**src/rtl/cnn1d_pkg.sv**
```systemverilog
// cnn1d_pkg: shared types for the cnn1d classifier and its verdict sink.
package cnn1d_pkg;

   typedef enum logic [1:0] {VS_ACCUM, VS_DECIDE, VS_PRESENT} verdict_state_t;

endpackage

```
**src/rtl/cnn1d_verdict_sink.sv**
```systemverilog
// cnn1d_verdict_sink: windowed majority vote over the cnn1d class stream.
module cnn1d_verdict_sink
   import cnn1d_pkg::*;
#(
   parameter int NUM_CLASSES = 2,
   parameter int CLASS_WIDTH = 1,
   parameter int WINDOW_SIZE = 16,
   parameter int COUNT_WIDTH = 5
) (
   input  logic                   clk,
   input  logic                   rst,
   input  logic                   cond_valid_in,
   input  logic [CLASS_WIDTH-1:0] cond_data_in,
   output logic                   cond_ready_out,
   input  logic                   flush_in,
   output logic                   verdict_valid_out,
   output logic [CLASS_WIDTH-1:0] verdict_class_out,
   output logic [COUNT_WIDTH-1:0] verdict_votes_out,
   output logic [COUNT_WIDTH-1:0] verdict_total_out,
   input  logic                   verdict_ready_in,
   output logic [15:0]            err_count_out
);

   localparam int SW = $clog2(NUM_CLASSES + 1);

   verdict_state_t state;
   logic [COUNT_WIDTH-1:0] tally [NUM_CLASSES];
   logic [COUNT_WIDTH-1:0] total, total_nx, best_votes, cur;
   logic [CLASS_WIDTH-1:0] best_idx;
   logic [SW-1:0]          scan;
   logic [15:0]            err_count;
   logic                   xfer, in_range, good;

   assign cond_ready_out    = state == VS_ACCUM && !rst;
   assign xfer              = cond_valid_in && cond_ready_out;
   assign in_range          = {1'b0, cond_data_in} < (CLASS_WIDTH + 1)'(NUM_CLASSES);
   assign good              = xfer && in_range;
   assign total_nx          = total + COUNT_WIDTH'(good);
   assign verdict_valid_out = state == VS_PRESENT;
   assign verdict_class_out = verdict_valid_out ? best_idx : '0;
   assign verdict_votes_out = verdict_valid_out ? best_votes : '0;
   assign verdict_total_out = verdict_valid_out ? total : '0;
   assign err_count_out     = err_count;

   // tally of the class currently under the argmax scan
   always_comb begin
      cur = '0;
      for (int i = 0; i < NUM_CLASSES; i++)
         if (scan == SW'(i)) cur = tally[i];
   end

   always_ff @(posedge clk) begin
      if (rst) begin
         state      <= VS_ACCUM;
         total      <= '0;
         err_count  <= '0;
         scan       <= '0;
         best_idx   <= '0;
         best_votes <= '0;
         for (int i = 0; i < NUM_CLASSES; i++) tally[i] <= '0;
      end else begin
         case (state)
            VS_ACCUM: begin
               if (good) begin
                  total <= total_nx;
                  for (int i = 0; i < NUM_CLASSES; i++)
                     if (cond_data_in == CLASS_WIDTH'(i)) tally[i] <= tally[i] + 1'b1;
               end
               if (xfer && !in_range && err_count != 16'hFFFF) err_count <= err_count + 16'd1;
               // a same-cycle transfer is counted before flush looks at the total
               if ((good && total_nx == COUNT_WIDTH'(WINDOW_SIZE)) || (flush_in && total_nx != '0)) begin
                  state      <= VS_DECIDE;
                  scan       <= '0;
                  best_idx   <= '0;
                  best_votes <= '0;
               end
            end
            VS_DECIDE: begin
               if (scan == SW'(NUM_CLASSES)) state <= VS_PRESENT;
               else begin
                  if (cur > best_votes) begin
                     best_votes <= cur;
                     best_idx   <= CLASS_WIDTH'(scan);
                  end
                  scan <= scan + 1'b1;
               end
            end
            VS_PRESENT: begin
               if (verdict_ready_in) begin
                  state <= VS_ACCUM;
                  total <= '0;
                  for (int i = 0; i < NUM_CLASSES; i++) tally[i] <= '0;
               end
            end
            default: state <= VS_ACCUM;
         endcase
      end
   end

endmodule
```
**config.mk**
```make
export PLATFORM = asap7
export DESIGN_NAME = cnn1d_verdict_sink
export DESIGN_NICKNAME = d
export VERILOG_FILES = /design/src/rtl/cnn1d_pkg.sv /design/src/rtl/cnn1d_verdict_sink.sv
export SDC_FILE = /design/constraint.sdc
export NUM_CORES = 1
export LEC_CHECK = 0
export BUFFER_PORTS_ARGS = -buffer_cell BUFx4_ASAP7_75t_R
export CAP_MARGIN = 10
export CORE_ASPECT_RATIO = 1.25
export CORE_UTILIZATION = 45
export CORNER = WC
export CTS_CLUSTER_SIZE = 14
export DETAILED_ROUTE_END_ITERATION = 7
export HOLD_SLACK_MARGIN = 6.0
export PLACE_DENSITY_LB_ADDON = 0.2
export SETUP_SLACK_MARGIN = 15.0
export SKIP_CTS_REPAIR_TIMING = 1
export SYNTH_ARGS = -nofsm -noshare
export SYNTH_HDL_FRONTEND = slang
export SYNTH_SLANG_ARGS = --single-unit
```
**constraint.sdc**
```tcl
# times in ps, capacitances in fF
create_clock -name clk -period 656 [get_ports clk]
set_input_delay 65.6 -clock clk [delete_from_list [all_inputs] [get_ports clk]]
set_output_delay 65.6 -clock clk [all_outputs]
set_load 2 [all_outputs]
```
* Yosys cells after proc, flatten, opt, wreduce, memory -nomap -nowiden
Memories as Yosys holds them, arrays and structs flattened.
Cells that the tools add are included.
** Word-level totals
- Input bits :: 6
- Memories kept :: 1
- Latch bits :: 0
- ROM bits :: 0
- Flip-flop bits (word level) :: 15
- Bits in writable memories :: 10
- Output and inout bits :: 29
- Word-level logic and storage cells :: 84
** Operators by class
- Div/mod/pow operators :: 0
- Bitwise gates (word level) :: 4
- Reductions and logical operators :: 15
- Multiply operators :: 0
- Magnitude comparators :: 1
- Shift-type cells :: 0
- Equal/unequal tests :: 11
- Add/subtract/negate cells :: 4
- Mux-type cells :: 43
** Memories
- tally :: words 2, bits a word 5, rd ports 2, clocked after Yosys merged registers in 0, write ports 2, line cnn1d_verdict_sink.sv:27 : logic [COUNT_WIDTH-1:0] tally [NUM_CLASSES];
** Operators by type and width (count)
- 2-to-1 mux 5 bit :: 13
- 2-to-1 mux 1 bit :: 20
- one-hot mux 5 bit (2 select lines) :: 2
- adder 5 x 1 -> 5 bit, second input constant :: 2
- 2-to-1 mux 2 bit :: 5
- AND reduction 3 bit :: 3
- != test 2 bit, second input constant :: 4
- one-hot mux 2 bit (3 select lines) :: 1
- adder 5 x 1 -> 5 bit :: 1
- == test 5 bit, second input constant :: 1
- > comparator 5 bit :: 1
- nonzero test 5 bit :: 1
- == test 2 x 1 -> 1 bit, second input constant :: 2
- == test 2 bit, second input constant :: 2
- logical AND 1 bit :: 4
- logical NOT 2 bit :: 2
- != test 2 x 1 -> 1 bit, second input constant :: 2
- bitwise OR 1 bit :: 4
- one-hot mux 2 bit (2 select lines) :: 1
- AND reduction 4 bit :: 1
- nonzero test 2 bit :: 2
- adder 2 x 1 -> 2 bit, second input constant :: 1
- one-hot mux 1 bit (2 select lines) :: 1
- logical NOT 1 bit :: 1
- logical OR 1 bit :: 1

* Longest topological paths before layout
Gate-level depths: netlist of run 1.
- Depth in word-level cells :: 9
- Gate-level depth with buffers :: 8
- Gate-level depth less buffers :: 6

* Worst setup path after synthesis of run 1
No wires, ideal clock.
- Path kind :: flip-flop to flip-flop
- From :: register total[0]
- To :: register best_votes[1]
- Setup time :: 9.2 ps
- Clock period less this slack :: 458.5 ps
- Path slack :: 197.5 ps
- Arrival :: 449.2 ps
- Stages on the path, launching flop included :: 7
- Path through :: DFFHQNx1 -> OR2x2 -> OR5x1 -> OR3x1 -> AO21x2 -> OA211x2 -> AO21x2
** On the way
- Word-level cells in the longest chain between the ends :: 6
- Elaborated cells on any way between the ends :: 8
- Those cells by class :: add/sub: 1; eq/ne: 2; reduce/logical: 5
** Ends and longest elaborated chain
- from (decl) :: line cnn1d_verdict_sink.sv:28 : logic [COUNT_WIDTH-1:0] total, total_nx, best_votes, cur;
- from (signal assigned) :: line cnn1d_verdict_sink.sv:65 : total <= total_nx;
- adder 5 x 1 -> 5 bit (*) :: line cnn1d_verdict_sink.sv:38 : assign total_nx = total + COUNT_WIDTH'(good);
- == test 5 bit or nonzero test 5 bit (tied branches) :: line cnn1d_verdict_sink.sv:71 : if ((good && total_nx == COUNT_WIDTH'(WINDOW_SIZE)) || (flush_in && total_nx != '0)) begin
- logical AND 1 bit :: line cnn1d_verdict_sink.sv:71
- logical OR 1 bit (*) :: line cnn1d_verdict_sink.sv:71
- != test 2 x 1 -> 1 bit (no line) (*)
- AND reduction 4 bit (no line) (*)
- to (signal assigned) :: line cnn1d_verdict_sink.sv:82 : best_votes <= cur;
- to (decl) :: line cnn1d_verdict_sink.sv:28
Mark *: on every way between the ends. The rest lies on a longest branch, timed or not.
A chain may end at the register's enable or synchronous reset.

* Worst setup path after layout of run 1
- From :: register state[0]
- To :: register best_votes[1]
** On the way
- Word-level cells in the longest chain between the ends :: 9
- Elaborated cells on any way between the ends :: 16
- Those cells by class :: add/sub: 1; eq/ne: 5; mux: 1; reduce/logical: 9
** Ends and longest elaborated chain
- from (decl) :: line cnn1d_verdict_sink.sv:26 : verdict_state_t state;
- from (signal assigned) :: line cnn1d_verdict_sink.sv:54 : state <= VS_ACCUM;
- from (signal assigned) :: line cnn1d_verdict_sink.sv:72 : state <= VS_DECIDE;
- from (signal assigned) :: line cnn1d_verdict_sink.sv:79 : if (scan == SW'(NUM_CLASSES)) state <= VS_PRESENT;
- logical NOT 2 bit :: line cnn1d_verdict_sink.sv:34, cnn1d_verdict_sink.sv:62
- logical AND 1 bit :: line cnn1d_verdict_sink.sv:34 : assign cond_ready_out = state == VS_ACCUM && !rst;
- logical AND 1 bit :: line cnn1d_verdict_sink.sv:35 : assign xfer = cond_valid_in && cond_ready_out;
- adder 5 x 1 -> 5 bit :: line cnn1d_verdict_sink.sv:38
- == test 5 bit or nonzero test 5 bit (tied branches) :: line cnn1d_verdict_sink.sv:71
- logical AND 1 bit :: line cnn1d_verdict_sink.sv:71
- logical OR 1 bit :: line cnn1d_verdict_sink.sv:71
- != test 2 x 1 -> 1 bit (no line)
- AND reduction 4 bit (no line)
Several ways; a longest one is shown, not always the timed one.

==> results of run 1 <==
[final cells by class]
cell class / instances / area share (%)
flip-flops and latches: 25 / 27.5
multi-input cells: 140 / 51.9
repair buffers: 19 / 7.19
tie cells: 16 / 2.64
well taps: 58 / 6.37
inverters: 20 / 3.29
clock buffers: 4 / 1.10
[path summary, 6_finish.rpt]
kind,endpoint,startpoint,cells after the start
max,best_votes[1]$_SDFFE_PP0P_,state[0]$_SDFFE_PP0P_,6
min,total[4]$_SDFFE_PP0P_,rst,2
max reg2reg,best_votes[1]$_SDFFE_PP0P_,state[0]$_SDFFE_PP0P_,6
min reg2reg,tally[0][9]$_SDFFCE_PP0P_,tally[0][9]$_SDFFCE_PP0P_,2
[cells by family (layout without fill, tap and decap cells)]
group	Yosys count	after routing	synth area share, %
and+or+nand+nor	77	77	28.7
DFF	25	25	30.3
other	1	16	0.182
adders and majority gates	1	1	0.546
buffers and inverters	48	43	12.1
AOI/OAI and AO/OA	62	62	28.1
[through the flow]
stage | area [um2] | hold WS [ps]
global placement | 26.3 | 105
finish | 26.6 | 30.0
global route | 26.6 | 23.5
floorplan | 24.7 | 87.3
CTS | 26.6 | 25.8
detailed placement | 26.3 | 105
[state kept, by name (all words and copies together) (netlist names)]
| register | cells |
|---|---|
| state | 2 |
| best_idx | 1 |
| tally | 10 |
| scan | 2 |
| total | 5 |
| best_votes | 5 |
[layout by cell type (no fill, tap or decap)]
master	n
OAI21x1	6
NOR2x1	22
AO21x2	7
NAND2x1	13
AO21x1	15
OR2x2	8
AND5x1	1
OR3x1	10
AO221x1	1
OA222x2	1
AND4x1	2
INVx1	20
AND4x2	1
OA211x2	15
OA21x2	9
TIELOx1	16
AO32x1	3
BUFx2	5
DFFHQNx1	25
BUFx4	18
OR5x1	1
AOI21x1	3
AND3x1	12
AND2x2	6
AOI211x1	2
OR5x2	1
MAJx2	1
[per-layer routing]
| metal | share of wire [%] | wire (um) | vias up |
|---|---|---|---|
| M2 | 38 | 156 | 902 |
| M7 | 0 | 0 | - |
| M4 | 8.4 | 35 | 22 |
| M5 | 4.3 | 18 | 0 |
| M6 | 0 | 0 | 0 |
| M3 | 49 | 205 | 72 |
| M1 | - | - | 724 |
[where the power goes]
part	switching [mW]	leakage, nW	internal (mW)
registers	0.00412	64.3	0.0397
clock network	0.0106	3.77	0.00486
logic	0.0112	282	0.0115
total	0.0259	350	0.0561
==> impl_metrics.ini, run 1 <==
[run_status]
status = complete, no violations

[floorplanning]
dieArea_um2 = 86.8
die_x_um = 8.54
core.rowCount = 29
core_area_um2 = 50.7
initial_core_util_pct = 47.4
die_h_um = 10.2
ios = 35

[yosys]
yosys_warnings = 1
post-synth-top-count-cell = BUFx2
ys_async_sr_fraction_pct = 0
ys_top_cells_by_count = BUFx2 (28), DFFHQNx1 (25), NOR2x1 (22)
ys_seq_area_share_pct = 30.3
synth-seq-cells = 25
synth_cell_types = 26
yosysTopAreaCellShare_pct = 30.3
syn_avg_cell_area_um2 = 0.112
synth.cell_area_um2 = 24.0
yosys.area.top_type = DFFHQNx1
synthCells = 214
ys.flop_type = DFFHQNx1
synthTopCellsByArea = DFFHQNx1 (30%), BUFx2 (8.5%), NOR2x1 (8.0%), OA211x2 (7.3%), AO21x1 (5.5%)

[timing]
setup_viol = 0
finalCriticalPeriod_ps = 509
worst_pin_slew_ps = 153
rsz0062_at_grt = false
max_slew_margin_pct = 52.3
hold_viol = 0
fin_ws_ps = 147
fin_skew_ps = 7.96
final.setup.tns_ps = 0
fmax_mhz = 1970
slew_violations = 0
timing.final.crit_share_pct = 77.5

[global_route]
grt_pass1_wl_um = 688
m3_usage_pct = 12.7
grt-busiest-layer = M2
grt-ovfl-total = 0
track_usage_pct = 6.29
grt_max_degree = 20
grt_pass1_vias = 1612
use_m4_pct = 2.19
grt_util_m2_pct = 12.8

[min_path]
min_path_type = input pin to flip-flop

[power]
p_per_area_mw_per_mm2 = 3100
p_leak_nw = 350
ir_worst_vdd_uv = 728
total_power_mw = 0.0823

[detailed_routing]
final_antenna_net_count = 0
vias_per_cell = 6.10
num_vias = 1720
drtIter0Drc = 43
drc = 0
finalWirelength_um = 416
post_drt_wl_per_cell_um = 1.48
dr.pass1.iters = 4

[clock_network]
root_buffer = BUFx2
cts-buffers-inserted = 3
path_clk_slew_ps = 66
clk_latency_ps = 76
cts_tree = built
htreeDepth = 1
clockBufferDepth = 2
clock_sinks = 25

[cells_and_area]
fin_nets = 231
n_antenna_cell = 0
final_util_pct = 52.3
regArea_um2 = 7.29
stdcell_count = 282
multi_input_area_um2 = 13.8
drive_gt1_share_pct = 32.1
syn_to_final_growth_pct = 10.4
fillCellCount = 297

[worst_setup_path]
worstPathRequired_ps = 733
crit_arrival_ps = 586
critPathMostFrequentCell = AO21x2
cp_slowest_cell = DFFHQNx1
crit_path_cell_trace = NAND2x1 > OR5x1 > OR3x1 > AO21x2 > OA211x2 > AO21x2
critPathBufInv = 0
max_stage_delay_ps = 140
crit_type = flip-flop to flip-flop
critPathCaptureType = flip-flop
rrSetupSlack_ps = 147
cp-start-kind = flip-flop
critPathTopFamily = simple AND/OR/NAND/NOR gates
path_max_fanout = 11

[place]
routabilityCongestion = 0.487
dpl.cell_count = 278
place_ws_ps = 159
dpl.hpwl_um = 324
port-buffer-count = 18

[job]
max-cap-violations = 0
(Power assumes the default switching activity.)
==> inputs of run 2 (changes only) <==
==> constraint.sdc (replaced) <==
# times in ps, capacitances in fF
create_clock -name clk -period 490 [get_ports clk]
set_input_delay 49 -clock clk [delete_from_list [all_inputs] [get_ports clk]]
set_output_delay 49 -clock clk [all_outputs]
set_load 2 [all_outputs]
==> run 2 against run 1 <==
Hold slack lost 17 ps. Non-clock buffer count grew 8. Sequential power grew 33%. Routed wire length grew 7.0%. Utilization grew 1.2 points. Cell count grew 2.8%. Clock-buffer cell count is the same. Setup slack lost 120 ps. Clock power grew 37%. Fmax grew 11%. Combinational power grew 37%. Largest cell class unchanged. Highest routed layer unchanged.
==> impl_metrics.ini, run 2 (same netlist as run 1, synthesis figures left out) <==
[floorplanning]
core.rowCount = 29
die_h_um = 10.2
core_area_um2 = 50.7
die_x_um = 8.54
dieArea_um2 = 86.8
initial_core_util_pct = 47.4
ios = 35

[run_status]
status = complete, no violations

[cells_and_area]
n_antenna_cell = 0
final_util_pct = 53.5
largest_reg_flops = 10
fin_nets = 239
final_common_cell = DFFHQNx1
layout_common_cells = DFFHQNx1 (25), NOR2x1 (22), INVx1 (19)
reg_top3 = tally: 10 flops, best_votes: 5 flops, total: 5 flops
drive_gt1_share_pct = 34.9
syn_to_final_growth_pct = 12.9
regMostFlops = tally
fin_area_um2 = 27.1
stdcell_count = 290

[clock_network]
htreeDepth = 1
cts-buffers-inserted = 3
path_clk_slew_ps = 69
cts_tree = built
clock_sinks = 25
clk_latency_ps = 75
root_buffer = BUFx2
clockBufferDepth = 2

[timing]
finalCriticalPeriod_ps = 459
fin_skew_ps = 8.16
rsz0062_at_grt = false
slew_violations = 0
fmax_mhz = 2180
hold_viol = 0
setup_viol = 0
worst_pin_slew_ps = 142
timing.final.crit_share_pct = 93.7
max_slew_margin_pct = 55.7

[worst_setup_path]
path_max_fanout = 9
crit_type = flip-flop to flip-flop
critPathCaptureType = flip-flop
cp-start-kind = flip-flop
worstPathRequired_ps = 577
crit_arrival_ps = 546

[power]
p_leak_nw = 362
p_per_area_mw_per_mm2 = 4080
ir_worst_vdd_uv = 1140

[detailed_routing]
finalWirelength_um = 445
vias_per_cell = 6.21
drc = 0
dr.pass1.iters = 2
post_drt_wl_per_cell_um = 1.53
drtIter0Drc = 29
num_vias = 1801
final_antenna_net_count = 0

[min_path]
min_path_type = input pin to flip-flop

[global_route]
grt_pass1_vias = 1696
grt_max_degree = 20
grt-ovfl-total = 0
track_usage_pct = 6.64
grt_pass1_wl_um = 731

[place]
dpl.cell_count = 284
port-buffer-count = 18
placed_area_um2 = 26.7
routabilityCongestion = 0.504
dpl.hpwl_um = 338

[job]
max-cap-violations = 0
## run 2: power by group
group / switching (mW) / total (mW) / internal [mW]
Combinational: 0.0154 / 0.0315 / 0.0158
Sequential: 0.00498 / 0.0582 / 0.0531
Clock: 0.0146 / 0.0211 / 0.00651
## run 2: layer usage
layer	track usage [%]	up-vias	routed length [um]
M1	-	740	-
M2	13.9	975	172
M3	13.6	66	223
M4	2.34	20	32
M5	2.42	0	17
M6	0	0	0
M7	0	-	0
## run 2: path summary, 6_finish.rpt
kind | startpoint | endpoint | slack [ps] | cells past startpoint
max reg2reg | state[1]$_SDFFE_PP0P_ | best_votes[4]$_SDFFE_PP0P_ | 31 | 7
min reg2reg | tally[0][9]$_SDFFCE_PP0P_ | tally[0][9]$_SDFFCE_PP0P_ | 105 | 2
max | state[1]$_SDFFE_PP0P_ | best_votes[4]$_SDFFE_PP0P_ | 31 | 7
min | rst | total[4]$_SDFFE_PP0P_ | 13 | 2
## run 2: through the flow
stage | total power [mW] | setup TNS (ps) | setup WS [ps] | hold WS (ps)
after CTS | 0.111 | -6.25 | -2.35 | 11.4
after floorplan | 0.0896 | 0 | 31.5 | 70.7
after global placement | 0.0915 | 0 | 54.9 | 106
final | 0.111 | 0 | 30.7 | 13.3
after global routing | 0.115 | 0 | 19.9 | 9.62
after detailed placement | 0.0917 | 0 | 52.6 | 106
## run 2: critical path, cell delays in order (launching register included)
cell and delay [ps]:
DFFHQNx1 112, BUFx2 42, NAND2x1 25, OR5x1 81, OR3x1 54, AO21x2 56
OA211x2 61, AO21x2 39
## run 2: area by class of cell
class                           instances  area (um2)
Tap cell                               58        1.69
Tie cell                               16       0.700
Clock buffer                            4       0.292
Sequential cell                        25        7.29
Fill cell                             316        23.6
Timing Repair Buffer                   27        2.49
Inverter                               20       0.889
Multi-Input combinational cell        140        13.8
==> inputs of run 3 (changes only) <==
--- a/config.mk
+++ b/config.mk
@@ -8,7 +8,7 @@
 export BUFFER_PORTS_ARGS = -buffer_cell BUFx4_ASAP7_75t_R
 export CAP_MARGIN = 10
 export CORE_ASPECT_RATIO = 1.25
-export CORE_UTILIZATION = 45
+export CORE_UTILIZATION = 55
 export CORNER = WC
 export CTS_CLUSTER_SIZE = 14
 export DETAILED_ROUTE_END_ITERATION = 7
==> run 3 against run 2 <==
Fmax is 1.3% higher. Routed wire length is 0.45% higher. Clock power is 3% lower. Clock-buffer cell count did not move. Combinational power rose by 1%. Via count rose by 1.5%. Hold slack better by 1.6 ps. Utilization grew 9.0 points. Register-to-register slack improved by 7 ps. First-iteration DRC count up 150%. Critical path type is now flip-flop to primary output.
==> impl_metrics.ini, run 3 (same netlist as run 1, synthesis figures left out) <==
[detailed_routing]
m2_length_um = 154
dr.pass1.iters = 3
post_drt_wl_per_cell_um = 1.58
final_antenna_net_count = 0
drtIter0Drc = 72
drc = 0
vias_per_cell = 6.46
dr_wl_m3_um = 232
num_vias = 1828
dr_wl_m4_um = 41
finalWirelength_um = 447

[power]
total_power_mw = 0.111
p_leak_nw = 357
p_per_area_mw_per_mm2 = 4120
ir_worst_vdd_uv = 1960

[cells_and_area]
regArea_um2 = 7.29
n_antenna_cell = 0
final_util_pct = 62.5
regMostFlops = tally
largest_reg_flops = 10
drive_gt1_share_pct = 34.1
stdcell_count = 283
fillCellCount = 261
multi_input_area_um2 = 13.8
final_common_cell = DFFHQNx1
fin_nets = 236
layout_common_cells = DFFHQNx1 (25), NOR2x1 (22), INVx1 (19)
syn_to_final_growth_pct = 11.5
reg_top3 = tally: 10 flops, best_votes: 5 flops, total: 5 flops

[worst_setup_path]
critPathCaptureType = primary output
critPathBufInv = 3
rrSetupSlack_ps = 37
max_stage_delay_ps = 118
cp_slowest_cell = DFFHQNx1
path_max_fanout = 8
worstPathRequired_ps = 441
cp-start-kind = flip-flop
crit_type = flip-flop to primary output
crit_path_cell_trace = INVx2 > NAND2x1 > BUFx2 > NOR2x1 > BUFx4
crit_arrival_ps = 405
critPathTopFamily = buffers and inverters

[global_route]
grt_pass1_vias = 1700
grt_max_degree = 20
track_usage_pct = 7.42
grt_pass1_wl_um = 709
grt-ovfl-total = 0

[place]
dpl.hpwl_um = 351
dpl.cell_count = 279
routabilityCongestion = 0.507
port-buffer-count = 18

[run_status]
status = complete, no violations

[timing]
final.setup.tns_ps = 0
max_slew_margin_pct = 52.7
finalCriticalPeriod_ps = 454
worst_pin_slew_ps = 151
rsz0062_at_grt = false
fin_skew_ps = 7.40
timing.final.crit_share_pct = 92.6
whs_ps = 14.9
slew_violations = 0
setup_viol = 0
hold_viol = 0
fmax_mhz = 2200

[clock_network]
path_clk_slew_ps = 65
clock_sinks = 25
cts-buffers-inserted = 3
cts_tree = built
htreeDepth = 1
root_buffer = BUFx2
clockBufferDepth = 2
clk_latency_ps = 74

[floorplanning]
ios = 35
core_area_um2 = 42.9
dieArea_um2 = 74.3
die_x_um = 7.91
die_h_um = 9.39
core.rowCount = 27
initial_core_util_pct = 56.0

[min_path]
min_path_type = input pin to flip-flop

[job]
max-cap-violations = 0
==> run 3: final timing paths <==
kind / start / depth (start not counted) / end
worst max register to register: state[1]$_SDFFE_PP0P_ / 6 / best_votes[2]$_SDFFE_PP0P_
worst min register to register: tally[0][9]$_SDFFCE_PP0P_ / 2 / tally[0][9]$_SDFFCE_PP0P_
worst min-delay path: rst / 2 / total[4]$_SDFFE_PP0P_
worst max-delay path: state[1]$_SDFFE_PP0P_ / 5 / verdict_votes_out[4]
==> run 3: worst register-to-register path: cells and delay by family (launching register included) <==
family / cells / stage delay (ps)
AOI/OAI and AO/OA: 3 / 157
DFF: 1 / 118
and+or+nand+nor: 3 / 179
==> run 3: through the flow <==
step | instance area (um2) | worst slack (ps)
floorplan | 24.7 | 31.5
global placement | 26.5 | 57.5
detailed placement | 26.5 | 49.5
CTS | 26.8 | 9.93
global route | 26.8 | 16.8
finish | 26.8 | 36.4
==> run 3: power breakdown <==
group	leakage, nW	internal, mW	switching [mW]
clock	3.77	0.00650	0.0140
combinational	289	0.0157	0.0158
sequential	64.3	0.0531	0.00508
==> run 3: routing by layer <==
metal | part of all wire, % | up-vias | global-route usage [%]
M6 | 0 | 0 | 0
M7 | 0 | - | 0
M1 | - | 734 | -
M2 | 34 | 983 | 14.7
M5 | 4.0 | 0 | 2.69
M4 | 9.2 | 20 | 2.44
M3 | 52 | 91 | 16.0
==> run 3: cell type report <==
cell class	instances	share of cell area, %
tap	54	5.87
tie	16	2.61
clock buffer	4	1.09
timing repair buffer	24	8.48
multi-input combinational	140	51.4
inverter	20	3.32
sequential	25	27.2
